==> src/rtl/prio_enc_irq.sv <==
// prio_enc_irq: registered, parametrised priority encoder for active-low request lines.
//   Highest unmasked pending index wins. Requests are synchronised, can be masked per
//   line, and in latched mode short pulses are captured until acknowledged.
//
// Ports:
//   clk      - system clock
//   rst_n    - asynchronous active-low reset
//   ei_n     - enable input, active low (1 forces idle outputs and ignores ack)
//   req_n    - N active-low request lines, asynchronous to clk
//   mask     - N line masks, 1 excludes the line from setting and encoding
//   mode     - 0 level (transparent), 1 latched-pending with ack handshake
//   ack      - acknowledge for the presented code, active high
//   code_n   - active-low index of the highest unmasked pending line
//   gs_n     - group select, 0 when code_n is valid
//   eo_n     - enable output, 0 when enabled and nothing pending (cascade)
//   pending  - pending register contents
module prio_enc_irq #(
    parameter int unsigned N           = 8,
    parameter int unsigned SYNC_STAGES = 2,
    localparam int unsigned CW         = $clog2(N)
) (
    input  logic          clk,
    input  logic          rst_n,
    input  logic          ei_n,
    input  logic [N-1:0]  req_n,
    input  logic [N-1:0]  mask,
    input  logic          mode,
    input  logic          ack,
    output logic [CW-1:0] code_n,
    output logic          gs_n,
    output logic          eo_n,
    output logic [N-1:0]  pending
);

    typedef enum logic {StIdle = 1'b0, StHeld = 1'b1} ack_state_e;

    logic [N-1:0]  sync_q [SYNC_STAGES];
    logic [N-1:0]  sync_d [SYNC_STAGES];
    logic [N-1:0]  req_s;
    logic [N-1:0]  req_s_prev_q;
    logic [N-1:0]  rise;
    logic [N-1:0]  pend_q, pend_d;
    logic [N-1:0]  clr;
    logic [N-1:0]  cand;
    logic          win;
    logic [CW-1:0] win_idx;
    logic [CW-1:0] code_n_q, code_n_d;
    logic          gs_n_q, gs_n_d;
    logic          eo_n_q, eo_n_d;
    logic          ack_take;
    logic [CW-1:0] ack_idx;
    ack_state_e    ack_seen_q, ack_seen_d;

    // Synchroniser chain; idle (released) lines read as 1.
    always_comb begin
        sync_d[0] = req_n;
        for (int unsigned k = 1; k < SYNC_STAGES; k++) begin
            sync_d[k] = sync_q[k-1];
        end
    end

    assign req_s = ~sync_q[SYNC_STAGES-1] & ~mask;
    assign rise  = req_s & ~req_s_prev_q;

    // Set is OR-ed in after the clear, so a coincident set wins.
    always_comb begin
        pend_d = req_s;
        if (mode) begin
            pend_d = (pend_q & ~clr) | rise;
        end
    end

    // Priority encode: the last match in ascending order is the highest index.
    always_comb begin
        cand    = pend_q & ~mask;
        win     = 1'b0;
        win_idx = '0;
        for (int unsigned i = 0; i < N; i++) begin
            if (cand[i]) begin
                win     = 1'b1;
                win_idx = CW'(i);
            end
        end
    end

    always_comb begin
        code_n_d = '1;
        gs_n_d   = 1'b1;
        eo_n_d   = 1'b1;
        if (!ei_n) begin
            if (win) begin
                code_n_d = ~win_idx;
                gs_n_d   = 1'b0;
            end else begin
                eo_n_d   = 1'b0;
            end
        end
    end

    // Ack handshake: one clear per ack assertion, only while a code is displayed.
    assign ack_take = (ack_seen_q == StIdle) && ack && !gs_n_q && mode && !ei_n;
    assign ack_idx  = ~code_n_q;

    always_ff @(posedge clk or negedge rst_n) begin
        if (!rst_n) begin
            ack_seen_q <= StIdle;
        end else begin
            ack_seen_q <= ack_seen_d;
        end
    end

    always_comb begin
        ack_seen_d = ack_seen_q;
        unique case (ack_seen_q)
            StIdle:  if (ack_take) ack_seen_d = StHeld;
            StHeld:  if (!ack)     ack_seen_d = StIdle;
            default: ack_seen_d = StIdle;
        endcase
    end

    always_comb begin
        clr = '0;
        if (ack_take) begin
            clr = {{(N-1){1'b0}}, 1'b1} << ack_idx;
        end
    end

    always_ff @(posedge clk or negedge rst_n) begin
        if (!rst_n) begin
            for (int unsigned k = 0; k < SYNC_STAGES; k++) begin
                sync_q[k] <= '1;
            end
            req_s_prev_q <= '0;
            pend_q       <= '0;
            code_n_q     <= '1;
            gs_n_q       <= 1'b1;
            eo_n_q       <= 1'b1;
        end else begin
            for (int unsigned k = 0; k < SYNC_STAGES; k++) begin
                sync_q[k] <= sync_d[k];
            end
            req_s_prev_q <= req_s;
            pend_q       <= pend_d;
            code_n_q     <= code_n_d;
            gs_n_q       <= gs_n_d;
            eo_n_q       <= eo_n_d;
        end
    end

    assign code_n  = code_n_q;
    assign gs_n    = gs_n_q;
    assign eo_n    = eo_n_q;
    assign pending = pend_q;

endmodule

==> config.mk <==
export PLATFORM = ihp-sg13g2
export DESIGN_NAME = prio_enc_irq
export DESIGN_NICKNAME = d
export VERILOG_FILES = /design/src/rtl/prio_enc_irq.sv
export SDC_FILE = /design/constraint.sdc
export NUM_CORES = 1
export LEC_CHECK = 0
export BUFFER_PORTS_ARGS = -buffer_cell sg13g2_buf_2
export CORE_MARGIN = 20
export CORE_UTILIZATION = 53
export DETAILED_ROUTE_END_ITERATION = 16
export PLACE_DENSITY = 0.81
export SYNTH_ARGS = -nofsm -noshare
export SYNTH_HDL_FRONTEND = slang
export SYNTH_SLANG_ARGS = --single-unit
==> constraint.sdc <==
create_clock -name clk -period 0.85 [get_ports clk]
set_input_delay 0.0425 -clock clk [delete_from_list [all_inputs] [get_ports clk]]
set_output_delay 0.0425 -clock clk [all_outputs]
set_load 0.02 [all_outputs]
# After elaboration in Yosys (flattened, before gate mapping)

Cells that the tools add are included.

Flip-flop bits (word level): 38
Input bits: 21
Output and inout bits: 13
Logic and storage cells: 53

Shift operators: 1
Mux-type cells: 26
Bitwise logic cells: 12
Reductions and logical operators: 6

Operators with widths:

| operator              | number |
|---|---|
| $and A8 B8 Y8         | 4 |
| $not A8 Y8            | 4 |
| $mux W3               | 8 |
| $mux W8               | 2 |
| $mux W1               | 15 |
| $or A8 B8 Y8          | 1 |
| $shl A1 B3 Y8 const A | 1 |
| $not A3 Y3            | 2 |
| $logic_and A1 B1 Y1   | 4 |
| $logic_not A1 Y1      | 2 |
| $pmux W1 S2           | 1 |
| $not A1 Y1            | 1 |

# Longest topological paths before layout

Gate-level depths: netlist of the first run.

Depth after elaboration: 12
Depth in mapped cells: 5
Mapped depth without buffers: 4

# Least setup slack after synthesis of the first run

No wires, ideal clock.

Path type: register -> register
From: register pend_q[6] (netlist: pending[6])
To: register gs_n_q (netlist: gs_n)
Library setup time: 118 ps
Arrival time: 711 ps
Data required time: 732 ps
Setup slack: 21 ps
Stages on the path, launching flop included: 5
Path buffers: 0
Clock period less this slack: 829 ps
Cells stage by stage: dfrbpq_1 -> nor2b_1 -> nor4_2 -> nand4_1 -> nor2b_1

Cells in the longest elaborated chain, start to end: 5

RTL lines:

| what                   | line | text |
|---|---|---|
| start, declared        | 42   | `logic [N-1:0] pend_q, pend_d;` |
| start signal, assigned | 143  | `pend_q <= pend_d;` |
| $and A8 B8 Y8          | 75   | `cand = pend_q & ~mask;` |
| $mux W1 (2 in a row)   | 79   | `if (cand[i]) begin` |
| $mux W1                | 91   | `if (win) begin` |
| $mux W1                | 90   | `if (!ei_n) begin` |
| end signal, assigned   | 145  | `gs_n_q <= gs_n_d;` |
| end, declared          | 48   | `logic gs_n_q, gs_n_d;` |

Every way passes these cells.

# Worst setup path in the final report of the first run

From: input port mask[6]
To: register eo_n_q (netlist: eo_n)

Cells in the longest elaborated chain, start to end: 6

RTL lines:

| what                 | line | text |
|---|---|---|
| start, declared      | 26   | `input logic [N-1:0] mask,` |
| $not A8 Y8           | 75   |  |
| $and A8 B8 Y8        | 75   |  |
| $mux W1 (2 in a row) | 79   |  |
| $mux W1              | 91   |  |
| $mux W1              | 90   |  |
| end signal, assigned | 146  | `eo_n_q <= eo_n_d;` |
| end, declared        | 49   | `logic eo_n_q, eo_n_d;` |

Every way passes these cells.

==> flow_metrics.tcl, run 1 <==
set metrics [dict create \
    grt_start_max_net_pins 9 \
    finalSetupViolations 9 \
    crit_buf_inv 2 \
    die_w_um 111 \
    violations "setup timing" \
    cts_root_buf "buf_4" \
    max_slew_margin_pct 91.9 \
    std_cell_rows 18 \
    setup_tns_ps -273 \
    finalWirelength_mm 5.37 \
    hold_path_class "input pin to async pin" \
    hold_viol 0 \
    skew_ps 4.85 \
    pre_cts_slack_ps -30.9 \
    syn-instance-count 133 \
    synth_most_common_cell "dfrbpq_1" \
    grt.overflow.total 0 \
    drt_pass1_iterations 5 \
    final_util_pct 73.5 \
    power_mw 3.69 \
    critPathKind "input pin to flip-flop" \
    core-area_um2 4800 \
    worstPathArrival_ps 1010 \
    fin_nets 231 \
    ys.warnings.count 1 \
    syn_nets 154 \
    synthToLayoutAreaGrowth_pct 32.8 \
    path_depth 6 \
    hpwl_mm 3.44 \
    fmax_mhz 1080 \
    grtUsageTotal_pct 5.82 \
    path_clk_slew_ps 40 \
    grt_pass1_wl_mm 7.58 \
    place_area_um2 3010 \
    start_util_pct 55.4 \
    netlist_top_cells_count "38 x dfrbpq_1, 27 x nand2_1, 17 x inv_1" \
    die_h_um 111 \
    cts_tree "done" \
    vias_per_cell 5.77 \
    wl_metal2_mm 3.07 \
    required_ps 930 \
    cts_buffer_depth 2 \
    grt_use_metal4_pct 0 \
    first_global_vias 1141 \
    reg2regPathDepth 4 \
    io_pins 34 \
    fanout_violations 0 \
    metal3WireLength_mm 1.79 \
    drc 0 \
    insertion_delay_ps 210 \
    worstSetupStartpointType "input pin" \
    yosys-top-cells-area "dfrbpq_1 70%, nand2_1 7.4%, nor2b_1 4.8%" \
    synth.avg_cell_area_um2 20.0 \
    synth-seq-cells 38 \
    tightestPinTransition_ps 203 \
    synth_area_um2 2660 \
    netlist.area_leader.share_pct 70.0 \
    status "finished, violations left" \
    place.gp.congestion 0.483 \
    port_buffers 33 \
    rsz0062_at_grt "true" \
    worstPathMaxFanout 2 \
    n_tap_cell 0 \
    use_metal2_pct 17.9 \
    htree_levels 3 \
    stdcell_area_um2 3530 \
    drive_above_1_share_pct 29.0 \
    dp.cells 173 \
    hold_ws_ps 30.8 \
    synth.distinct_cells 17 \
    fin_crit_ps 927 \
    timing.final.ws_setup_ps -76.6 \
    n_antenna_cell 0 \
    finalCritPeriodShare_pct 109 \
    routedWlPerCell_um 25.6 \
    power_leakage_nw 108 \
    cpMaxStageDelayCell "dlygate4sd3_1" \
    critPathMaxStageDelay_ps 350 \
    irDropWorstVdd_mv 8.47 \
    stdcell_count 210 \
    die-area_um2 12300 \
    wl_metal4_um 512 \
    postRouteAntennaNets 0 \
    clkSinkCount 38 \
    drtIter0Drc 132 \
    grt-busiest-layer "Metal2" \
    synth_top_area_cell "dfrbpq_1" \
    cap_violations 0 \
    crit_family "simple AND/OR/NAND/NOR gates" \
    synth_flop_cell "dfrbpq_1" \
    vias 1211 \
    maxSlewViolCount 0 \
    cts_made_buffers 9 \
    cp_cell_sequence "dlygate4sd3_1 > buf_2 > nor2b_2 > nor4_2 > nand4_1 > nor2_1" \
    yosysSeqAreaShare_pct 70.0 \
    antenna_found_initial 0 \
    powerDensity_nw_per_um2 1050 \
    cp-end-kind "flip-flop" \
    grt.metal3_usage_pct 6.92 \
]
[flip-flops by register name (all words and copies together) (netlist names)]
register	flops
sync_q	8
req_s_prev_q	8
pending	8
eo_n	1
ack_seen_q	1
gs_n	1
code_n	3
sync_d	8
[layer usage]
metal | vias up | part of all wire [%]
Metal1 | 602 | -
Metal5 | - | 0
Metal4 | 0 | 9.5
Metal3 | 79 | 33
Metal2 | 530 | 57
[kinds of logic (layout without fill, tap and decap cells)]
kind of cell / after synthesis / after routing / share of synthesized area, %
AOI/OAI and AO/OA: 13 / 13 / 4.64
buffers and inverters: 19 / 96 / 4.64
DFF: 38 / 38 / 70.0
and+or+nand+nor: 63 / 63 / 20.7
[layout make-up]
cell class | instances | area, um^2
Sequential cell | 38 | 1870
Fill cell | 196 | 1270
Timing Repair Buffer | 68 | 719
Multi-Input combinational cell | 76 | 708
Clock buffer | 9 | 131
Inverter | 17 | 92.5
Clock inverter | 2 | 10.9
[what timing repair did]
| item | 4_1_cts | 5_1_grt |
|---|---|---|
| hold endpoints to repair | 16 | 0 |
| gates cloned | 0 | 0 |
| setup endpoints to repair | 8 | 12 |
| gates resized for setup | 0 | 13 |
| pin swaps | 4 | 7 |
| setup buffers | 7 | 5 |
| hold buffers | 16 | 0 |
[cell usage in the layout (no fill, tap or decap), drive strengths merged]
master / n
nor4: 1
nand4: 1
inv: 19
nand3b: 1
nor2b: 14
nor2: 11
or4: 2
a221oi: 1
nand2: 27
buf: 61
a21oi: 3
o21ai: 9
dfrbpq: 38
nand2b: 3
or3: 1
dlygate4sd3: 16
nor3: 2
[final timing paths]
path                                              to                 start  slack (ps)
setup / recovery                      eo_n$_DFF_PN1_               mask[6]         -80
min in group clk                ack_seen_q$_DFF_PN0_                   ack          40
hold / removal             req_s_prev_q[5]$_DFF_PN0_                 rst_n          30
max in group asynchronous             gs_n$_DFF_PN1_                 rst_n         530
setup reg to reg                      eo_n$_DFF_PN1_  pending[7]$_DFF_PN0_         -60
hold reg to reg                  sync_q[5]$_DFF_PN1_   sync_d[5]$_DFF_PN1_         190
[power by group]
part,switching (mW),total (mW),internal [mW]
Combinational,0.179,0.353,0.174
Sequential,0.0414,2.56,2.52
Clock,0.388,0.783,0.395
Total,0.609,3.69,3.09
Note: power is estimated with default switching activity, not from simulation.
==> run 2, diff against run 1 <==
==> constraint.sdc (replaced) <==
create_clock -name clk -period 0.9 [get_ports clk]
set_input_delay 0.045 -clock clk [delete_from_list [all_inputs] [get_ports clk]]
set_output_delay 0.045 -clock clk [all_outputs]
set_load 0.02 [all_outputs]
==> flow_metrics.tcl, run 2 (same netlist as run 1, synthesis figures left out) <==
set metrics [dict create \
    drt_pass1_iterations 4 \
    die_w_um 111 \
    start_util_pct 55.4 \
    pre_cts_slack_ps 23.2 \
    io_pins 34 \
    cts_tree "done" \
    htree_levels 3 \
    pwr-share-clk_pct 21.2 \
    fanout_violations 0 \
    power_mw 3.46 \
    first_global_vias 1113 \
    fill_cells 208 \
    fin_nets 221 \
    die_h_um 111 \
    drive_above_1_share_pct 25.5 \
    status "completed" \
    antenna_found_initial 0 \
    finalWirelength_mm 4.68 \
    cts_root_buf "buf_4" \
    drc 0 \
    rsz0062_at_grt "true" \
    r2r_start "gs_n$_DFF_PN1_" \
    critPathMaxStageDelay_ps 360 \
    grtUsageTotal_pct 5.58 \
    max_slew_margin_pct 91.2 \
    hold_ws_ps 11.3 \
    switching_share_pct 16.1 \
    cts_made_buffers 9 \
    r2r_setup_slack_ps 20 \
    finalCritPeriodShare_pct 98.2 \
    std_cell_rows 18 \
    clkSinkCount 38 \
    seqPwrFrac_pct 69.8 \
    crit_path_start "mask[1]" \
    hold_viol 0 \
    regArea_um2 1870 \
    reg2regPathDepth 4 \
    metal3WireLength_mm 1.68 \
    n_tap_cell 0 \
    fin_crit_ps 884 \
    worstPathArrival_ps 980 \
    intPower_mw 2.90 \
    skew_ps 4.22 \
    cp_cell_sequence "dlygate4sd3_1 > buf_2 > nand2b_1 > o21ai_1 > a221oi_1 > nor2_1" \
    worstPathMaxFanout 2 \
    n_antenna_cell 0 \
    combinationalPowerShare_pct 9.0 \
    power_leakage_nw 111 \
    port_buffers 33 \
    insertion_delay_ps 220 \
    crit_family "buffers and inverters" \
    irDropWorstVdd_mv 6.88 \
    wl_metal2_mm 2.82 \
    wl_metal4_um 181 \
    hpwl_mm 3.45 \
    maxSlewViolCount 0 \
    vias_per_cell 5.64 \
    cp-end-kind "flip-flop" \
    grt.overflow.total 0 \
    required_ps 990 \
    switching_power_uw 555 \
    die-area_um2 12300 \
    grt_start_max_net_pins 9 \
    critPathKind "input pin to flip-flop" \
    core-area_um2 4800 \
    worstHoldStart "ack" \
    crit_buf_inv 2 \
    postRouteAntennaNets 0 \
    worstReg2RegEnd "pending[6]$_DFF_PN0_" \
    cpMaxStageDelayCell "dlygate4sd3_1" \
    synthToLayoutAreaGrowth_pct 28.7 \
    fmax_mhz 1130 \
    worstSetupStartpointType "input pin" \
    grt_pass1_wl_mm 7.22 \
    multi_input_area_um2 691 \
    layout_commonest_cell "dfrbpq_1" \
    routedWlPerCell_um 23.4 \
    drtIter0Drc 85 \
    path_clk_slew_ps 40 \
    hold_path_class "input pin to flip-flop" \
    min_path_cells 3 \
    setup_tns_ps 0 \
    min_to "ack_seen_q$_DFF_PN0_" \
    finalSetupViolations 0 \
    cts_buffer_depth 2 \
    tightestPinTransition_ps 222 \
    cap_violations 0 \
    timing.final.ws_setup_ps 16.1 \
    final_cell_mix "36 x dfrbpq_1, 32 x buf_2, 27 x nand2_1" \
    place.gp.congestion 0.484 \
    vias 1127 \
    powerDensity_nw_per_um2 1010 \
]
-- run 2: layout make-up --
cell class	instances	share of cell area, %
clock buffer	9	3.82
timing repair buffer	58	18.5
multi-input combinational	76	20.2
inverter	17	2.70
sequential	38	54.5
clock inverter	2	0.318
-- run 2: worst max-delay path by stage --
| stage | endpoint | slack [ps] | cells past startpoint |
|---|---|---|---|
| 2_1_floorplan | gs_n$_DFF_PN1_ | 70 | 4 |
| 3_3_place_gp | gs_n$_DFF_PN1_ | 70 | 4 |
| 3_5_place_dp | code_n[0]$_DFF_PN1_ | 20 | 4 |
| 4_1_cts | eo_n$_DFF_PN1_ | 5 | 6 |
| 5_1_grt | code_n[0]$_DFF_PN1_ | -8 | 6 |
| 6_report | code_n[0]$_DFF_PN1_ | 20 | 6 |
-- run 2: stage by stage --
stage	utilization, %	instance area (um^2)	instances
global route	71.3	3420	200
floorplan	-	2660	133
finish	71.3	3420	200
global placement	62.0	2980	171
CTS	70.7	3400	199
detailed placement	62.0	2980	171
-- run 2: routing by layer --
layer | track usage (%) | vias up | part of all wire [%]
Metal2 | 17.0 | 509 | 60
Metal1 | - | 581 | -
Metal4 | 0 | 0 | 3.9
Metal5 | 0 | - | 0
Metal3 | 6.77 | 37 | 36
-- run 2: timing repair --
item                                    4_1_cts  5_1_grt
setup buffers                                 0        2
hold buffers                                 17        0
endpoints found under the hold margin        21        0
endpoints found under the setup margin        0        4
gates resized for setup                       0        8
-- run 2: worst register-to-register path, stage by stage, from the launching register on --
cell and delay, ps:
dfrbpq_1 190, nand3b_1 120, or4_1 260, nor2_1 100, o21ai_1 80
-- run 2: power by group through the flow --
stage	logic, mW	registers [mW]	clock network (mW)
3_3_place_gp	0.243	2.43	0
5_1_grt	0.336	2.42	0.811
6_report	0.310	2.41	0.733
2_1_floorplan	0.111	2.44	0
4_1_cts	0.299	2.41	0.748
3_5_place_dp	0.253	2.43	0
==> run 3, diff against run 2 <==
--- a/config.mk
+++ b/config.mk
@@ -7,9 +7,12 @@
 export LEC_CHECK = 0
 export BUFFER_PORTS_ARGS = -buffer_cell sg13g2_buf_2
 export CORE_MARGIN = 20
-export CORE_UTILIZATION = 53
+export CORE_UTILIZATION = 54
+export CTS_BUF_LIST = sg13g2_buf_4
 export DETAILED_ROUTE_END_ITERATION = 16
-export PLACE_DENSITY = 0.81
+export GPL_TIMING_DRIVEN = 0
+export PLACE_DENSITY = 0.82
+export SETUP_SLACK_MARGIN = 0.02
 export SYNTH_ARGS = -nofsm -noshare
 export SYNTH_HDL_FRONTEND = slang
 export SYNTH_SLANG_ARGS = --single-unit
==> flow_metrics.tcl, run 3 (same netlist as run 1, synthesis figures left out) <==
set metrics [dict create \
    status "completed" \
    drt_pass1_iterations 4 \
    max_slew_margin_pct 91.4 \
    drtIter0Drc 52 \
    reg2regPathDepth 5 \
    core-area_um2 4470 \
    pre_cts_slack_ps 32.5 \
    tightestPinTransition_ps 216 \
    start_util_pct 59.4 \
    min_path_cells 3 \
    setup_tns_ps 0 \
    powerDensity_nw_per_um2 997 \
    power_mw 3.43 \
    cts_tree "done" \
    drc 0 \
    fin_crit_ps 898 \
    grtUsageTotal_pct 5.30 \
    finalWirelength_mm 4.40 \
    fmax_mhz 1110 \
    first_global_vias 1119 \
    cts_root_buf "buf_4" \
    power_leakage_nw 94.3 \
    grt.overflow.total 0 \
    skew_ps 7.25 \
    vias 1053 \
    maxSlewViolCount 0 \
    cp-end-kind "flip-flop" \
    grt_start_max_net_pins 9 \
    hold_path_class "input pin to flip-flop" \
    layout_commonest_cell "dfrbpq_1" \
    n_antenna_cell 0 \
    std_cell_rows 17 \
    cts_made_buffers 9 \
    fin_nets 222 \
    path_clk_slew_ps 40 \
    io_pins 34 \
    insertion_delay_ps 210 \
    fanout_violations 0 \
    routedWlPerCell_um 21.9 \
    crit_path_start "gs_n$_DFF_PN1_" \
    n_tap_cell 0 \
    drive_above_1_share_pct 24.4 \
    timing.final.ws_setup_ps 1.52 \
    hpwl_mm 3.34 \
    die_h_um 110 \
    worstSetupStartpointType "flip-flop" \
    synthToLayoutAreaGrowth_pct 29.4 \
    critPathKind "flip-flop to flip-flop" \
    finalSetupViolations 0 \
    dp.cells 171 \
    postRouteAntennaNets 0 \
    die_w_um 110 \
    final_cell_mix "38 x dfrbpq_1, 32 x buf_2, 27 x nand2_1" \
    worstHoldStart "ack" \
    die-area_um2 12100 \
    required_ps 990 \
    stdcell_count 201 \
    cts_buffer_depth 2 \
    finalCritPeriodShare_pct 99.8 \
    htree_levels 3 \
    fill_cells 166 \
    cap_violations 0 \
    place.gp.congestion 0.510 \
    vias_per_cell 5.24 \
    r2r_start "gs_n$_DFF_PN1_" \
    port_buffers 32 \
    rsz0062_at_grt "true" \
    hold_ws_ps 10.8 \
    antenna_found_initial 0 \
    clkSinkCount 38 \
    irDropWorstVdd_mv 14.4 \
    grt_pass1_wl_mm 6.94 \
    worstPathMaxFanout 4 \
    worstPathArrival_ps 990 \
    hold_viol 0 \
]
run 3: cell type report:
type	count	area (um^2)	share of cell area, %
Buffer	2	30.8	0.897
Sequential cell	38	1860	54.1
Timing Repair Buffer	57	626	18.2
Clock buffer	9	131	3.80
Multi-Input combinational cell	76	688	20.0
Clock inverter	2	10.9	0.316
Inverter	17	92.5	2.69
run 3: metrics by stage:
step / utilization, % / instance area (um^2)
global placement: 65.9 / 2950
global route: 76.9 / 3440
detailed placement: 66.9 / 2990
finish: 76.9 / 3440
CTS: 76.3 / 3410
floorplan: - / 2660
run 3: power breakdown:
group / switching (mW) / internal [mW]
Sequential: 0.0366 / 2.37
Combinational: 0.149 / 0.151
Clock: 0.349 / 0.372
Total: 0.535 / 2.90
run 3: timing repair:
item                                    4_1_cts  5_1_grt
setup buffers                                 0        2
hold buffers                                 17        0
endpoints found under the setup margin        0       10
hold endpoints to repair                     21        0
gates resized for setup                       0        4
run 3: layer usage:
metal / share of wire (%) / wire [um] / GRT usage [%] / up-vias
Metal1: - / - / - / 587
Metal2: 53 / 2340 / 13.2 / 444
Metal3: 44 / 1940 / 8.62 / 22
Metal4: 2.6 / 114 / 0 / 0
Metal5: 0 / 0 / 0 / -
run 3: final timing paths:
kind,slack [ps],endpoint
min,10,ack_seen_q$_DFF_PN0_
min in group asynchronous,250,sync_d[1]$_DFF_PN1_
max,2,pending[0]$_DFF_PN0_
max in group asynchronous,370,sync_d[7]$_DFF_PN1_
min reg2reg,200,sync_q[6]$_DFF_PN1_
max reg2reg,2,pending[0]$_DFF_PN0_
run 3: critical path: stages, from the launching register on:
cell	delay [ps]
dfrbpq_1	180
nand3b_1	110
buf_1	100
or4_1	220
nor3_2	90
o21ai_1	70
